## src/rtl/mc_pkg.sv

```systemverilog
// Shared definitions for the multicycle MIPS core (controller and datapath).
// Holds controller state codes, opcode constants, the next-PC select type and
// a helper that identifies the states that complete an instruction.
package mc_pkg;

    localparam logic [3:0] S_FETCH  = 4'd0;
    localparam logic [3:0] S_DECODE = 4'd1;
    localparam logic [3:0] S_ADDR   = 4'd2;
    localparam logic [3:0] S_LW_MEM = 4'd3;
    localparam logic [3:0] S_WB     = 4'd4;
    localparam logic [3:0] S_SW_MEM = 4'd5;
    localparam logic [3:0] S_EXEC   = 4'd6;
    localparam logic [3:0] S_R_WB   = 4'd7;
    localparam logic [3:0] S_BEQ    = 4'd8;
    localparam logic [3:0] S_JUMP   = 4'd9;

    localparam logic [5:0] OP_RTYPE = 6'h00;
    localparam logic [5:0] OP_J     = 6'h02;
    localparam logic [5:0] OP_BEQ   = 6'h04;
    localparam logic [5:0] OP_LW    = 6'h23;
    localparam logic [5:0] OP_SW    = 6'h2B;

    typedef enum logic [1:0] {
        PC_KEEP,
        PC_INC,
        PC_BRANCH,
        PC_JUMP
    } pc_sel_e;

    // States whose successor fetch marks the end of an instruction.
    function automatic logic is_last_state(input logic [3:0] s);
        return (s == S_WB) || (s == S_SW_MEM) || (s == S_R_WB) ||
               (s == S_BEQ) || (s == S_JUMP);
    endfunction

endpackage

```

## src/rtl/mc_pc_next.sv

```systemverilog
// Combinational next-PC mux.
// Ports:
//   i_sel      select: keep / pc+4 / branch target / jump target
//   i_pc       current program counter
//   i_btarget  registered branch target
//   i_jidx     ir[25:0] jump index
//   o_pc_next  selected next program counter
module mc_pc_next
    import mc_pkg::*;
(
    input  pc_sel_e     i_sel,
    input  logic [31:0] i_pc,
    input  logic [31:0] i_btarget,
    input  logic [25:0] i_jidx,
    output logic [31:0] o_pc_next
);

    always_comb begin
        o_pc_next = i_pc;
        unique case (i_sel)
            PC_KEEP:   o_pc_next = i_pc;
            PC_INC:    o_pc_next = i_pc + 32'd4;
            PC_BRANCH: o_pc_next = i_btarget;
            PC_JUMP:   o_pc_next = {i_pc[31:28], i_jidx, 2'b00};
            default:   o_pc_next = i_pc;
        endcase
    end

endmodule

```

## src/rtl/mc_fetch_datapath.sv

```systemverilog
// Architectural-register half of the multicycle MIPS core. Follows the
// controller state to sequence PC, IR and MDR, drives the memory port, counts
// retired instructions and flags a controller stuck in decode.
// Ports:
//   clk, reset      clock, synchronous active-high reset
//   i_state         controller state (0..9 used)
//   i_hold          freeze all registers and drop strobes
//   i_mem_rdata     memory read data
//   i_alu_result    ALU result (effective address in states 3/5)
//   i_alu_zero      ALU zero flag (branch decision in state 8)
//   o_pc, o_ir, o_mdr          architectural registers
//   o_opcode        ir[31:26]
//   o_mem_addr, o_mem_read, o_mem_write   memory port
//   o_retired_cnt   completed instructions, wrapping
//   o_illegal_op    sticky decode-stall flag
module mc_fetch_datapath
    import mc_pkg::*;
#(
    parameter logic [31:0] RESET_PC    = 32'h0000_0000,
    parameter int unsigned STALL_LIMIT = 4,
    parameter int unsigned CNT_W       = 16
) (
    input  logic             clk,
    input  logic             reset,
    input  logic [3:0]       i_state,
    input  logic             i_hold,
    input  logic [31:0]      i_mem_rdata,
    input  logic [31:0]      i_alu_result,
    input  logic             i_alu_zero,
    output logic [31:0]      o_pc,
    output logic [31:0]      o_ir,
    output logic [5:0]       o_opcode,
    output logic [31:0]      o_mdr,
    output logic [31:0]      o_mem_addr,
    output logic             o_mem_read,
    output logic             o_mem_write,
    output logic [CNT_W-1:0] o_retired_cnt,
    output logic             o_illegal_op
);

    localparam int unsigned STALL_W = $clog2(STALL_LIMIT + 1);

    logic [31:0]      r_pc, r_ir, r_mdr, r_btarget;
    logic [3:0]       r_prev_state;
    logic [CNT_W-1:0] r_retired_cnt;
    logic [STALL_W-1:0] r_stall_cnt;
    logic             r_illegal_op;

    pc_sel_e          w_pc_sel;
    logic [31:0]      w_pc_next;
    logic [31:0]      w_br_off;
    logic [STALL_W-1:0] w_stall_next;
    logic             w_mem_state;

    // Next-PC selection; hold forces PC_KEEP so the mux output equals r_pc.
    always_comb begin
        w_pc_sel = PC_KEEP;
        if (!i_hold) begin
            if (i_state == S_FETCH) begin
                w_pc_sel = PC_INC;
            end else if (i_state == S_BEQ && i_alu_zero) begin
                w_pc_sel = PC_BRANCH;
            end else if (i_state == S_JUMP) begin
                w_pc_sel = PC_JUMP;
            end
        end
    end

    mc_pc_next u_pc_next (
        .i_sel     (w_pc_sel),
        .i_pc      (r_pc),
        .i_btarget (r_btarget),
        .i_jidx    (r_ir[25:0]),
        .o_pc_next (w_pc_next)
    );

    assign w_br_off = {{14{r_ir[15]}}, r_ir[15:0], 2'b00};

    // Run length of back-to-back decode cycles, saturating at the limit.
    always_comb begin
        w_stall_next = '0;
        if (i_state == S_DECODE) begin
            w_stall_next = r_stall_cnt;
            if (r_prev_state == S_DECODE && r_stall_cnt != STALL_W'(STALL_LIMIT)) begin
                w_stall_next = r_stall_cnt + STALL_W'(1);
            end
        end
    end

    always_ff @(posedge clk) begin
        if (reset) begin
            r_pc          <= RESET_PC;
            r_ir          <= '0;
            r_mdr         <= '0;
            r_btarget     <= '0;
            r_prev_state  <= '0;
            r_retired_cnt <= '0;
            r_stall_cnt   <= '0;
            r_illegal_op  <= 1'b0;
        end else if (!i_hold) begin
            r_pc         <= w_pc_next;
            r_prev_state <= i_state;
            r_stall_cnt  <= w_stall_next;
            if (w_stall_next == STALL_W'(STALL_LIMIT)) begin
                r_illegal_op <= 1'b1;
            end
            if (i_state == S_FETCH) begin
                r_ir <= i_mem_rdata;
                if (is_last_state(r_prev_state)) begin
                    r_retired_cnt <= r_retired_cnt + CNT_W'(1);
                end
            end
            // r_pc here is already pc+4 from the fetch cycle.
            if (i_state == S_DECODE) begin
                r_btarget <= r_pc + w_br_off;
            end
            if (i_state == S_LW_MEM) begin
                r_mdr <= i_mem_rdata;
            end
        end
    end

    assign w_mem_state   = (i_state == S_LW_MEM) || (i_state == S_SW_MEM);
    assign o_mem_addr    = w_mem_state ? i_alu_result : r_pc;
    assign o_mem_read    = !i_hold && ((i_state == S_FETCH) || (i_state == S_LW_MEM));
    assign o_mem_write   = !i_hold && (i_state == S_SW_MEM);

    assign o_pc          = r_pc;
    assign o_ir          = r_ir;
    assign o_opcode      = r_ir[31:26];
    assign o_mdr         = r_mdr;
    assign o_retired_cnt = r_retired_cnt;
    assign o_illegal_op  = r_illegal_op;

endmodule

```

## config.mk

```make
export PLATFORM = asap7
export DESIGN_NAME = mc_fetch_datapath
export DESIGN_NICKNAME = d
export VERILOG_FILES = /design/src/rtl/mc_pkg.sv /design/src/rtl/mc_pc_next.sv /design/src/rtl/mc_fetch_datapath.sv
export SDC_FILE = /design/constraint.sdc
export NUM_CORES = 1
export LEC_CHECK = 0
export ABC_AREA = 0
export ABC_CLOCK_PERIOD_IN_PS = 540
export BUFFER_PORTS_ARGS = -buffer_cell BUFx3_ASAP7_75t_R
export CORE_MARGIN = 1
export CORE_UTILIZATION = 39
export CORNER = BC
export DETAILED_ROUTE_END_ITERATION = 6
export GPL_TIMING_DRIVEN = 1
export SLEW_MARGIN = 20
export SYNTH_ARGS = -nofsm -noshare
export SYNTH_HDL_FRONTEND = slang
export SYNTH_HIERARCHICAL = 1
export SYNTH_MINIMUM_KEEP_SIZE = 0
export SYNTH_SLANG_ARGS = --single-unit
```

## constraint.sdc

```tcl
# times in ps, capacitances in fF
create_clock -name clk -period 540 [get_ports clk]
set_input_delay 54 -clock clk [delete_from_list [all_inputs] [get_ports clk]]
set_output_delay 54 -clock clk [all_outputs]
set_load 2 [all_outputs]
```

# Word level (Yosys, flattened, before mapping)
# Index checks and enable logic that the tools add are counted.
# word_totals
inputBits	72
output_inout_bits	153
word_cells	60
reg_bits	152
# op_classes
eq_ne	16
n_addsub	4
bitwise	3
n_mux	8
reduce_logical	20
# ops
operator	count
case mux 32 bit (3 select lines)	1
adder 32 x 3 -> 32 bit, second input constant	1
adder 32 bit	1
two-way mux 32 bit	1
adder 16 x 1 -> 16 bit, second input constant	1
== test 4 x 3 -> 1 bit, second input constant	4
== test 4 bit, second input constant	4
AND reduction 2 bit	5
== test 4 x 1 -> 1 bit, second input constant	2
two-way mux 2 bit	4
logical OR 1 bit	6
two-way mux 3 bit	2
AND reduction 3 bit	2
== test 2 bit, second input constant	2
== test 4 x 2 -> 1 bit, second input constant	1
logical AND 1 bit	4
logical NOT 4 bit	1
adder 3 x 1 -> 3 bit, second input constant	1
== test 3 bit, second input constant	1
inequality test 3 bit, second input constant	1
inverter 1 bit	3
== test 2 x 1 -> 1 bit, second input constant	1
logical NOT 2 bit	1
logical NOT 1 bit	1

# Depth between registers and ports, before layout
# Gate-level depths: netlist (run 1).
# depth
depth_word	8
ltp_mapped	11
mapped_depth_nobuf	10

# Hierarchy
# Netlist (run 1), hierarchy kept.
# by_module_without_submodules
mod	cells_per_inst	seq_area_each_um2	area_per_inst_um2	n_inst
mc_fetch_datapath	1054	44.323	127.721	1
mc_pc_next	216	0.000	22.541	1

# Worst setup path before layout (run 1)
# OpenSTA, ideal clock, no wires.
# synth_timing
path_type	input to register
startpoint	input port i_hold
endpoint	register r_retired_cnt[13] (netlist: o_retired_cnt[13])
n_path_buf	1
stages	9
slack_ps	224.6
t_required_ps	524.7
arrival_ps	300.1
setup_ps	15.3
cell_sequence	BUFx3 > OR3x2 > OR3x1 > AO211x2 > OR5x1 > OR5x1 > OR5x1 > NAND2x1 > AND3x1
# synth_between
elab_chain_len	2
# synth_lines
item	line_no	text
from (decl)	mc_fetch_datapath.sv:26	input logic i_hold,
inverter 1 bit (no source line)	n/a	
AND reduction 3 bit (no source line)	n/a	
to (signal assigned)	mc_fetch_datapath.sv:110	r_retired_cnt <= r_retired_cnt + CNT_W'(1);
to (decl)	mc_fetch_datapath.sv:45	logic [CNT_W-1:0] r_retired_cnt;
# Every way passes these cells.
# A chain may end at the register's enable or synchronous reset.

# Worst setup path after layout (run 1)
# layout_timing
startpoint	register r_ir[15] (netlist: o_ir[15])
endpoint	register r_btarget[31]
# layout_between
elab_chain_len	1
# layout_lines
item	line_no	text
from (decl)	mc_fetch_datapath.sv:43	logic [31:0] r_pc, r_ir, r_mdr, r_btarget;
from (signal assigned)	mc_fetch_datapath.sv:108	r_ir <= i_mem_rdata;
adder 32 bit	mc_fetch_datapath.sv:115	r_btarget <= r_pc + w_br_off;
to (signal assigned)	mc_fetch_datapath.sv:115	
to (decl)	mc_fetch_datapath.sv:43	
# Every way passes these cells.

==> results of run 1 <==
sequential cells by signal, summed over array words and instances (netlist names):
register and flops:
o_ir 32, o_illegal_op 1, o_pc 32, r_prev_state 4
o_retired_cnt 16, o_mdr 32, r_btarget 32, r_stall_cnt 3
per-layer routing:
layer / up-vias / wire, µm / GRT usage
M2: 6182 / 1610 / 0.229
M5: 0 / 119 / 0.0220
M3: 589 / 1750 / 0.187
M6: 0 / 0 / 0
M7: - / 0 / 0
M1: 4528 / - / -
M4: 139 / 346 / 0.0352
logic make-up after synthesis:
logic type | count (synthesis) | synth area share
xor gates and xnor gates | 95 | 0.102
and+or+nand+nor | 398 | 0.243
DFF | 152 | 0.295
adders and majority gates | 15 | 0.0136
AOI/OAI and AO/OA | 315 | 0.237
buffers and inverters | 295 | 0.109
metrics by stage:
stage / hold WS, ps / instance area (µm²) / power, mW / utilization / setup slack, ps
after floorplan: 35.3 / 150 / 0.629 / - / 225
after global placement: 36.6 / 167 / 0.686 / 0.437 / 194
after detailed placement: 36.6 / 167 / 0.687 / 0.437 / 193
after CTS: 4.12 / 172 / 1.13 / 0.452 / 212
after global routing: 3.24 / 172 / 1.15 / 0.452 / 197
final: 7.05 / 172 / 1.12 / 0.452 / 210
final cells by class:
| cell class | count | area, µm² |
|---|---|---|
| Multi-Input combinational cell | 823 | 89.6 |
| Tap cell | 144 | 4.20 |
| Sequential cell | 152 | 44.3 |
| Timing Repair Buffer | 232 | 20.4 |
| Inverter | 182 | 7.98 |
| Fill cell | 2069 | 209 |
| Clock inverter | 9 | 1.12 |
| Clock buffer | 23 | 4.74 |
power by group:
group | switching, mW | internal, mW | total [mW]
Sequential | 0.0256 | 0.441 | 0.467
Combinational | 0.0940 | 0.112 | 0.206
Clock | 0.190 | 0.258 | 0.448
Total | 0.310 | 0.812 | 1.12
path summary, 6_finish.rpt:
| check | startpoint | to | slack, ps | cells after the start |
|---|---|---|---|---|
| max reg2reg | o_ir[15]$_SDFFE_PP0P_ | r_btarget[31]$_SDFFE_PP0P_ | 210 | 9 |
| min reg2reg | o_illegal_op$_SDFFE_PP0P_ | o_illegal_op$_SDFFE_PP0P_ | 37 | 1 |
| min | i_mem_rdata[28] | o_mdr[28]$_SDFFE_PP0P_ | 7 | 2 |
| max | o_ir[15]$_SDFFE_PP0P_ | r_btarget[31]$_SDFFE_PP0P_ | 210 | 9 |
synthesized netlist by cell type (all sizes together):
| cell type | instances |
|---|---|
| OA222 | 1 |
| OAI22 | 3 |
| OA31 | 1 |
| DFFHQN | 152 |
| AO222 | 4 |
| XNOR2 | 68 |
| NOR2 | 42 |
| FA | 1 |
| AO21 | 77 |
| AND5 | 14 |
| OA211 | 143 |
| NAND2 | 161 |
| AOI21 | 34 |
| AO211 | 2 |
| XOR2 | 27 |
| BUF | 113 |
| AO22 | 5 |
| OA221 | 1 |
| AND3 | 35 |
| INV | 182 |
| OAI21 | 7 |
| OR4 | 13 |
| AO32 | 2 |
| NAND3 | 1 |
| AND2 | 43 |
| AO221 | 1 |
| OR3 | 28 |
| OA22 | 10 |
| AO31 | 1 |
| OR5 | 12 |
| AOI211 | 2 |
| NOR3 | 1 |
| MAJ | 14 |
| OA21 | 21 |
| AND4 | 24 |
| OR2 | 24 |
cells in the final DEF (no fill, tap or decap), drive strengths merged, types with 28 or more instances in the layout:
cell,count
OA211,143
DFFHQN,152
INV,190
BUF,255
NAND2,161
NOR2,42
AND2,43
AND3,35
AOI21,34
AO21,77
XNOR2,68
OR3,28
worst max-delay path: cells and delay by family, from the launching register on:
kind | cells | cell delay [ps]
AO/OA/AOI/OAI | 5 | 96
XOR/XNOR | 1 | 21
buffers and inverters | 2 | 103
flip-flops | 1 | 36
AND/OR/NAND/NOR | 1 | 36
==> reports/results.ini, run 1 <==
[status]
outcome = completed

[timing]
min_period_over_period = 0.612
tightest_slew_ps = 216
finalHoldViolCount = 0
fin_crit_ps = 330
timing.fmax_ghz = 3.03
maxSlewViolCount = 0
setup_tns_ps = 0
setup_viol = 0
fin_skew_ps = 5.62
rsz0062_at_grt = false
relSlewSlack = 0.324

[setup_path]
critPathMaxStageDelay_ps = 69
critPathSlowestCell = INVx1
critPathLaunchType = flip-flop
path_class = reg2reg
path_max_fanout = 36
critical_path_arrival_ps = 378
crit_chain = BUFx3 > INVx1 > OR3x1 > AO21x1 > AO21x1 > OA211x2 > OA22x2 > XNOR2x2 > AOI21x1
crit_top_cell = AO21x1
crit_required_ps = 588
endpoint_kind = flip-flop

[synthesis]
synthTopCellsByArea = DFFHQNx1 29%, OA211x2 11%, NAND2x1 9.4%
syn_inst = 1270
synth_area_um2 = 150
synth_top_area_cell = DFFHQNx1
yosysWarnings = 33
ys_ff_latch = 152
synth_fp_nets = 1343
ys_types = 44
syn-mean-instance-area_um2 = 0.118
ys_seq_area_frac = 0.295
synth.top_cell.area_share = 0.295

[placement]
port_buffers = 224
post-place-cells = 1533
gp_congestion = 0.583
dp_hpwl_mm = 2.84

[global_routing]
gr-usage-all-layers = 0.0970
overflow = 0
grt_pass1_wl_mm = 5.69
grt_max_degree = 87
first_global_vias = 10600

[routing]
via_count = 11400
ant_nets = 0
drc = 0
routedWlPerCell_um = 2.44
dr.pass1.iters = 4
via_per_inst = 7.31
first_iter_violations = 212
wl_mm = 3.82

[cts]
clock-sinks = 152
clockBufferDepth = 2
holdBufCountCts = 0
clk_latency_ps = 65
cts_resized = 0
cts_tree = built
numCtsBuffers = 17
clk_pin_slew_ps = 15
ctsHtreeMaxLevel = 4
cts_root_buf = BUFx4
cts_setup_buffers = 0

[layout]
drive_gt1_frac = 0.445
fin_cells = 1565
diodes = 0
fin_nets = 1481
syn2layout_area_growth_pct = 14.7

[floorplan]
io_pins = 225
rows = 72
die_x_um = 21.6
initial_core_util = 0.394
die_y_um = 21.6
die_area_um2 = 468
core_area_um2 = 381

[power_and_ir_drop]
ir_worst_vdd_uv = 2640
p_leak_nw = 121
power_density_nw_per_um2 = 6500

[flow_run]
cap_violations = 0

[hold_path]
hold_class = in2reg

Power figures use the tool's default switching activity.
==> inputs of run 2 (changes only) <==
--- a/config.mk
+++ b/config.mk
@@ -6,7 +6,7 @@
 export NUM_CORES = 1
 export LEC_CHECK = 0
 export ABC_AREA = 0
-export ABC_CLOCK_PERIOD_IN_PS = 540
+export ABC_CLOCK_PERIOD_IN_PS = 335
 export BUFFER_PORTS_ARGS = -buffer_cell BUFx3_ASAP7_75t_R
 export CORE_MARGIN = 1
 export CORE_UTILIZATION = 39
==> constraint.sdc (replaced) <==
# times in ps, capacitances in fF
create_clock -name clk -period 335 [get_ports clk]
set_input_delay 33.5 -clock clk [delete_from_list [all_inputs] [get_ports clk]]
set_output_delay 33.5 -clock clk [all_outputs]
set_load 2 [all_outputs]
==> reports/results.ini, run 2 (same netlist as run 1, synthesis figures left out) <==
[power_and_ir_drop]
power_density_nw_per_um2 = 10100
p_leak_nw = 128
ir_worst_vdd_uv = 4040
totalPowerFinal_mw = 1.83

[hold_path]
hold_class = in2reg
hold_path.startpoint = reset

[layout]
final_common_cell = BUFx3
fin_area_um2 = 181
layout.cells.most_common_list = 254 x BUFx3, 181 x INVx1, 161 x NAND2x1
syn2layout_area_growth_pct = 20.6
fin_nets = 1585
fin_util = 0.475
diodes = 0
drive_gt1_frac = 0.483

[placement]
port_buffers = 224
placed_area_um2 = 169
dp_hpwl_mm = 2.96
dpl_worst_slack_ps = 31.0
gp_congestion = 0.581

[setup_path]
crit_required_ps = 385
path_max_fanout = 4
path_class = reg2reg
critPathMaxStageDelay_ps = 45
critical_path_arrival_ps = 345
crit_chain = INVx1 > FAx1 > MAJx2 > OA221x2 > OR5x1 > AO31x2 > AO32x1 > OA22x2 > XNOR2x2 > AOI21x1
reg2reg_from = o_ir[1]$_SDFFE_PP0P_
worstSetupStartpoint = o_ir[1]$_SDFFE_PP0P_
critPathLaunchType = flip-flop
endpoint_kind = flip-flop
critPathSlowestCell = DFFHQNx1

[routing]
via_count = 12100
first_iter_violations = 261
dr.pass1.iters = 4
wl_m2_mm = 1.73
via_per_inst = 7.23
drc = 0
wl_m3_mm = 1.80
wl_m4_um = 339
routedWlPerCell_um = 2.38
wl_mm = 3.97
ant_nets = 0

[timing]
setup_viol = 0
rsz0062_at_grt = false
worst_slack_ps = 40.0
relSlewSlack = 0.352
min_period_over_period = 0.881
finalHoldViolCount = 0
tightest_slew_ps = 207
fin_crit_ps = 295
timing.fmax_ghz = 3.39
maxSlewViolCount = 0
setup_tns_ps = 0
fin_skew_ps = 4.58

[cts]
ctsHtreeMaxLevel = 4
clockBufferDepth = 2
cts_root_buf = BUFx4
numCtsBuffers = 17
cts_resized = 0
clock-sinks = 152
clk_pin_slew_ps = 14
cts_tree = built
clk_latency_ps = 65

[floorplan]
core_area_um2 = 381
io_pins = 225
die_y_um = 21.6
die_area_um2 = 468
rows = 72
initial_core_util = 0.394
die_x_um = 21.6

[global_routing]
gr-usage-all-layers = 0.102
overflow = 0
first_global_vias = 11000
grt_pass1_wl_mm = 5.95
grt_max_degree = 78

[flow_run]
cap_violations = 0

[status]
outcome = completed

## run 2: cell types whose count changed in the layout (fill, tap and decap cells not counted), sizes merged
cell / change
CKINVDC: +3
INV: -1
BUF: +102
## run 2: routing by layer
metal / GRT usage / vias up / part of all wire
M2: 0.252 / 6550 / 0.44
M6: 0 / 0 / 0
M4: 0.0338 / 132 / 0.085
M5: 0.0211 / 0 / 0.027
M3: 0.191 / 645 / 0.45
M7: 0 / - / 0
M1: - / 4736 / -
## run 2: worst max-delay path, delay by kind of cell, from the launching register on
family	cells	cell delay [ps]
buf+inv	1	22
flops	1	45
fa+ha+maj	2	55
xor+xnor	1	20
compound gates	5	102
simple gates	1	37
## run 2: layout make-up
| type | count | area [µm²] |
|---|---|---|
| clock inverter | 11 | 2.06 |
| clock buffer | 21 | 4.27 |
| multi-input combinational | 823 | 89.6 |
| tap | 144 | 4.20 |
| timing repair buffer | 336 | 28.7 |
| fill | 1997 | 200 |
| inverter | 182 | 7.98 |
| sequential | 152 | 44.3 |
## run 2: stage by stage
step | instances | hold slack (ps)
after floorplan | 1270 | 35.3
after global placement | 1562 | 36.6
after detailed placement | 1562 | 36.8
after CTS | 1669 | 2.70
after global routing | 1669 | 1.01
final | 1669 | 5.24
## run 2: repair_timing
action	4_1_cts	5_1_grt
endpoints found under the setup margin	0	0
setup buffers	0	0
hold buffers	75	0
endpoints found under the hold margin	71	0
## run 2: worst paths after layout
kind	to	slack [ps]	cells after the start
worst max-delay path	r_btarget[30]$_SDFFE_PP0P_	40	10
worst min register to register	o_illegal_op$_SDFFE_PP0P_	38	1
worst max register to register	r_btarget[30]$_SDFFE_PP0P_	40	10
worst min-delay path	r_stall_cnt[0]$_SDFFE_PP0N_	5	3
## run 2: where the power goes
part | switching [mW] | internal [mW]
Clock | 0.328 | 0.385
Combinational | 0.171 | 0.202
Sequential | 0.0298 | 0.710
Total | 0.528 | 1.30
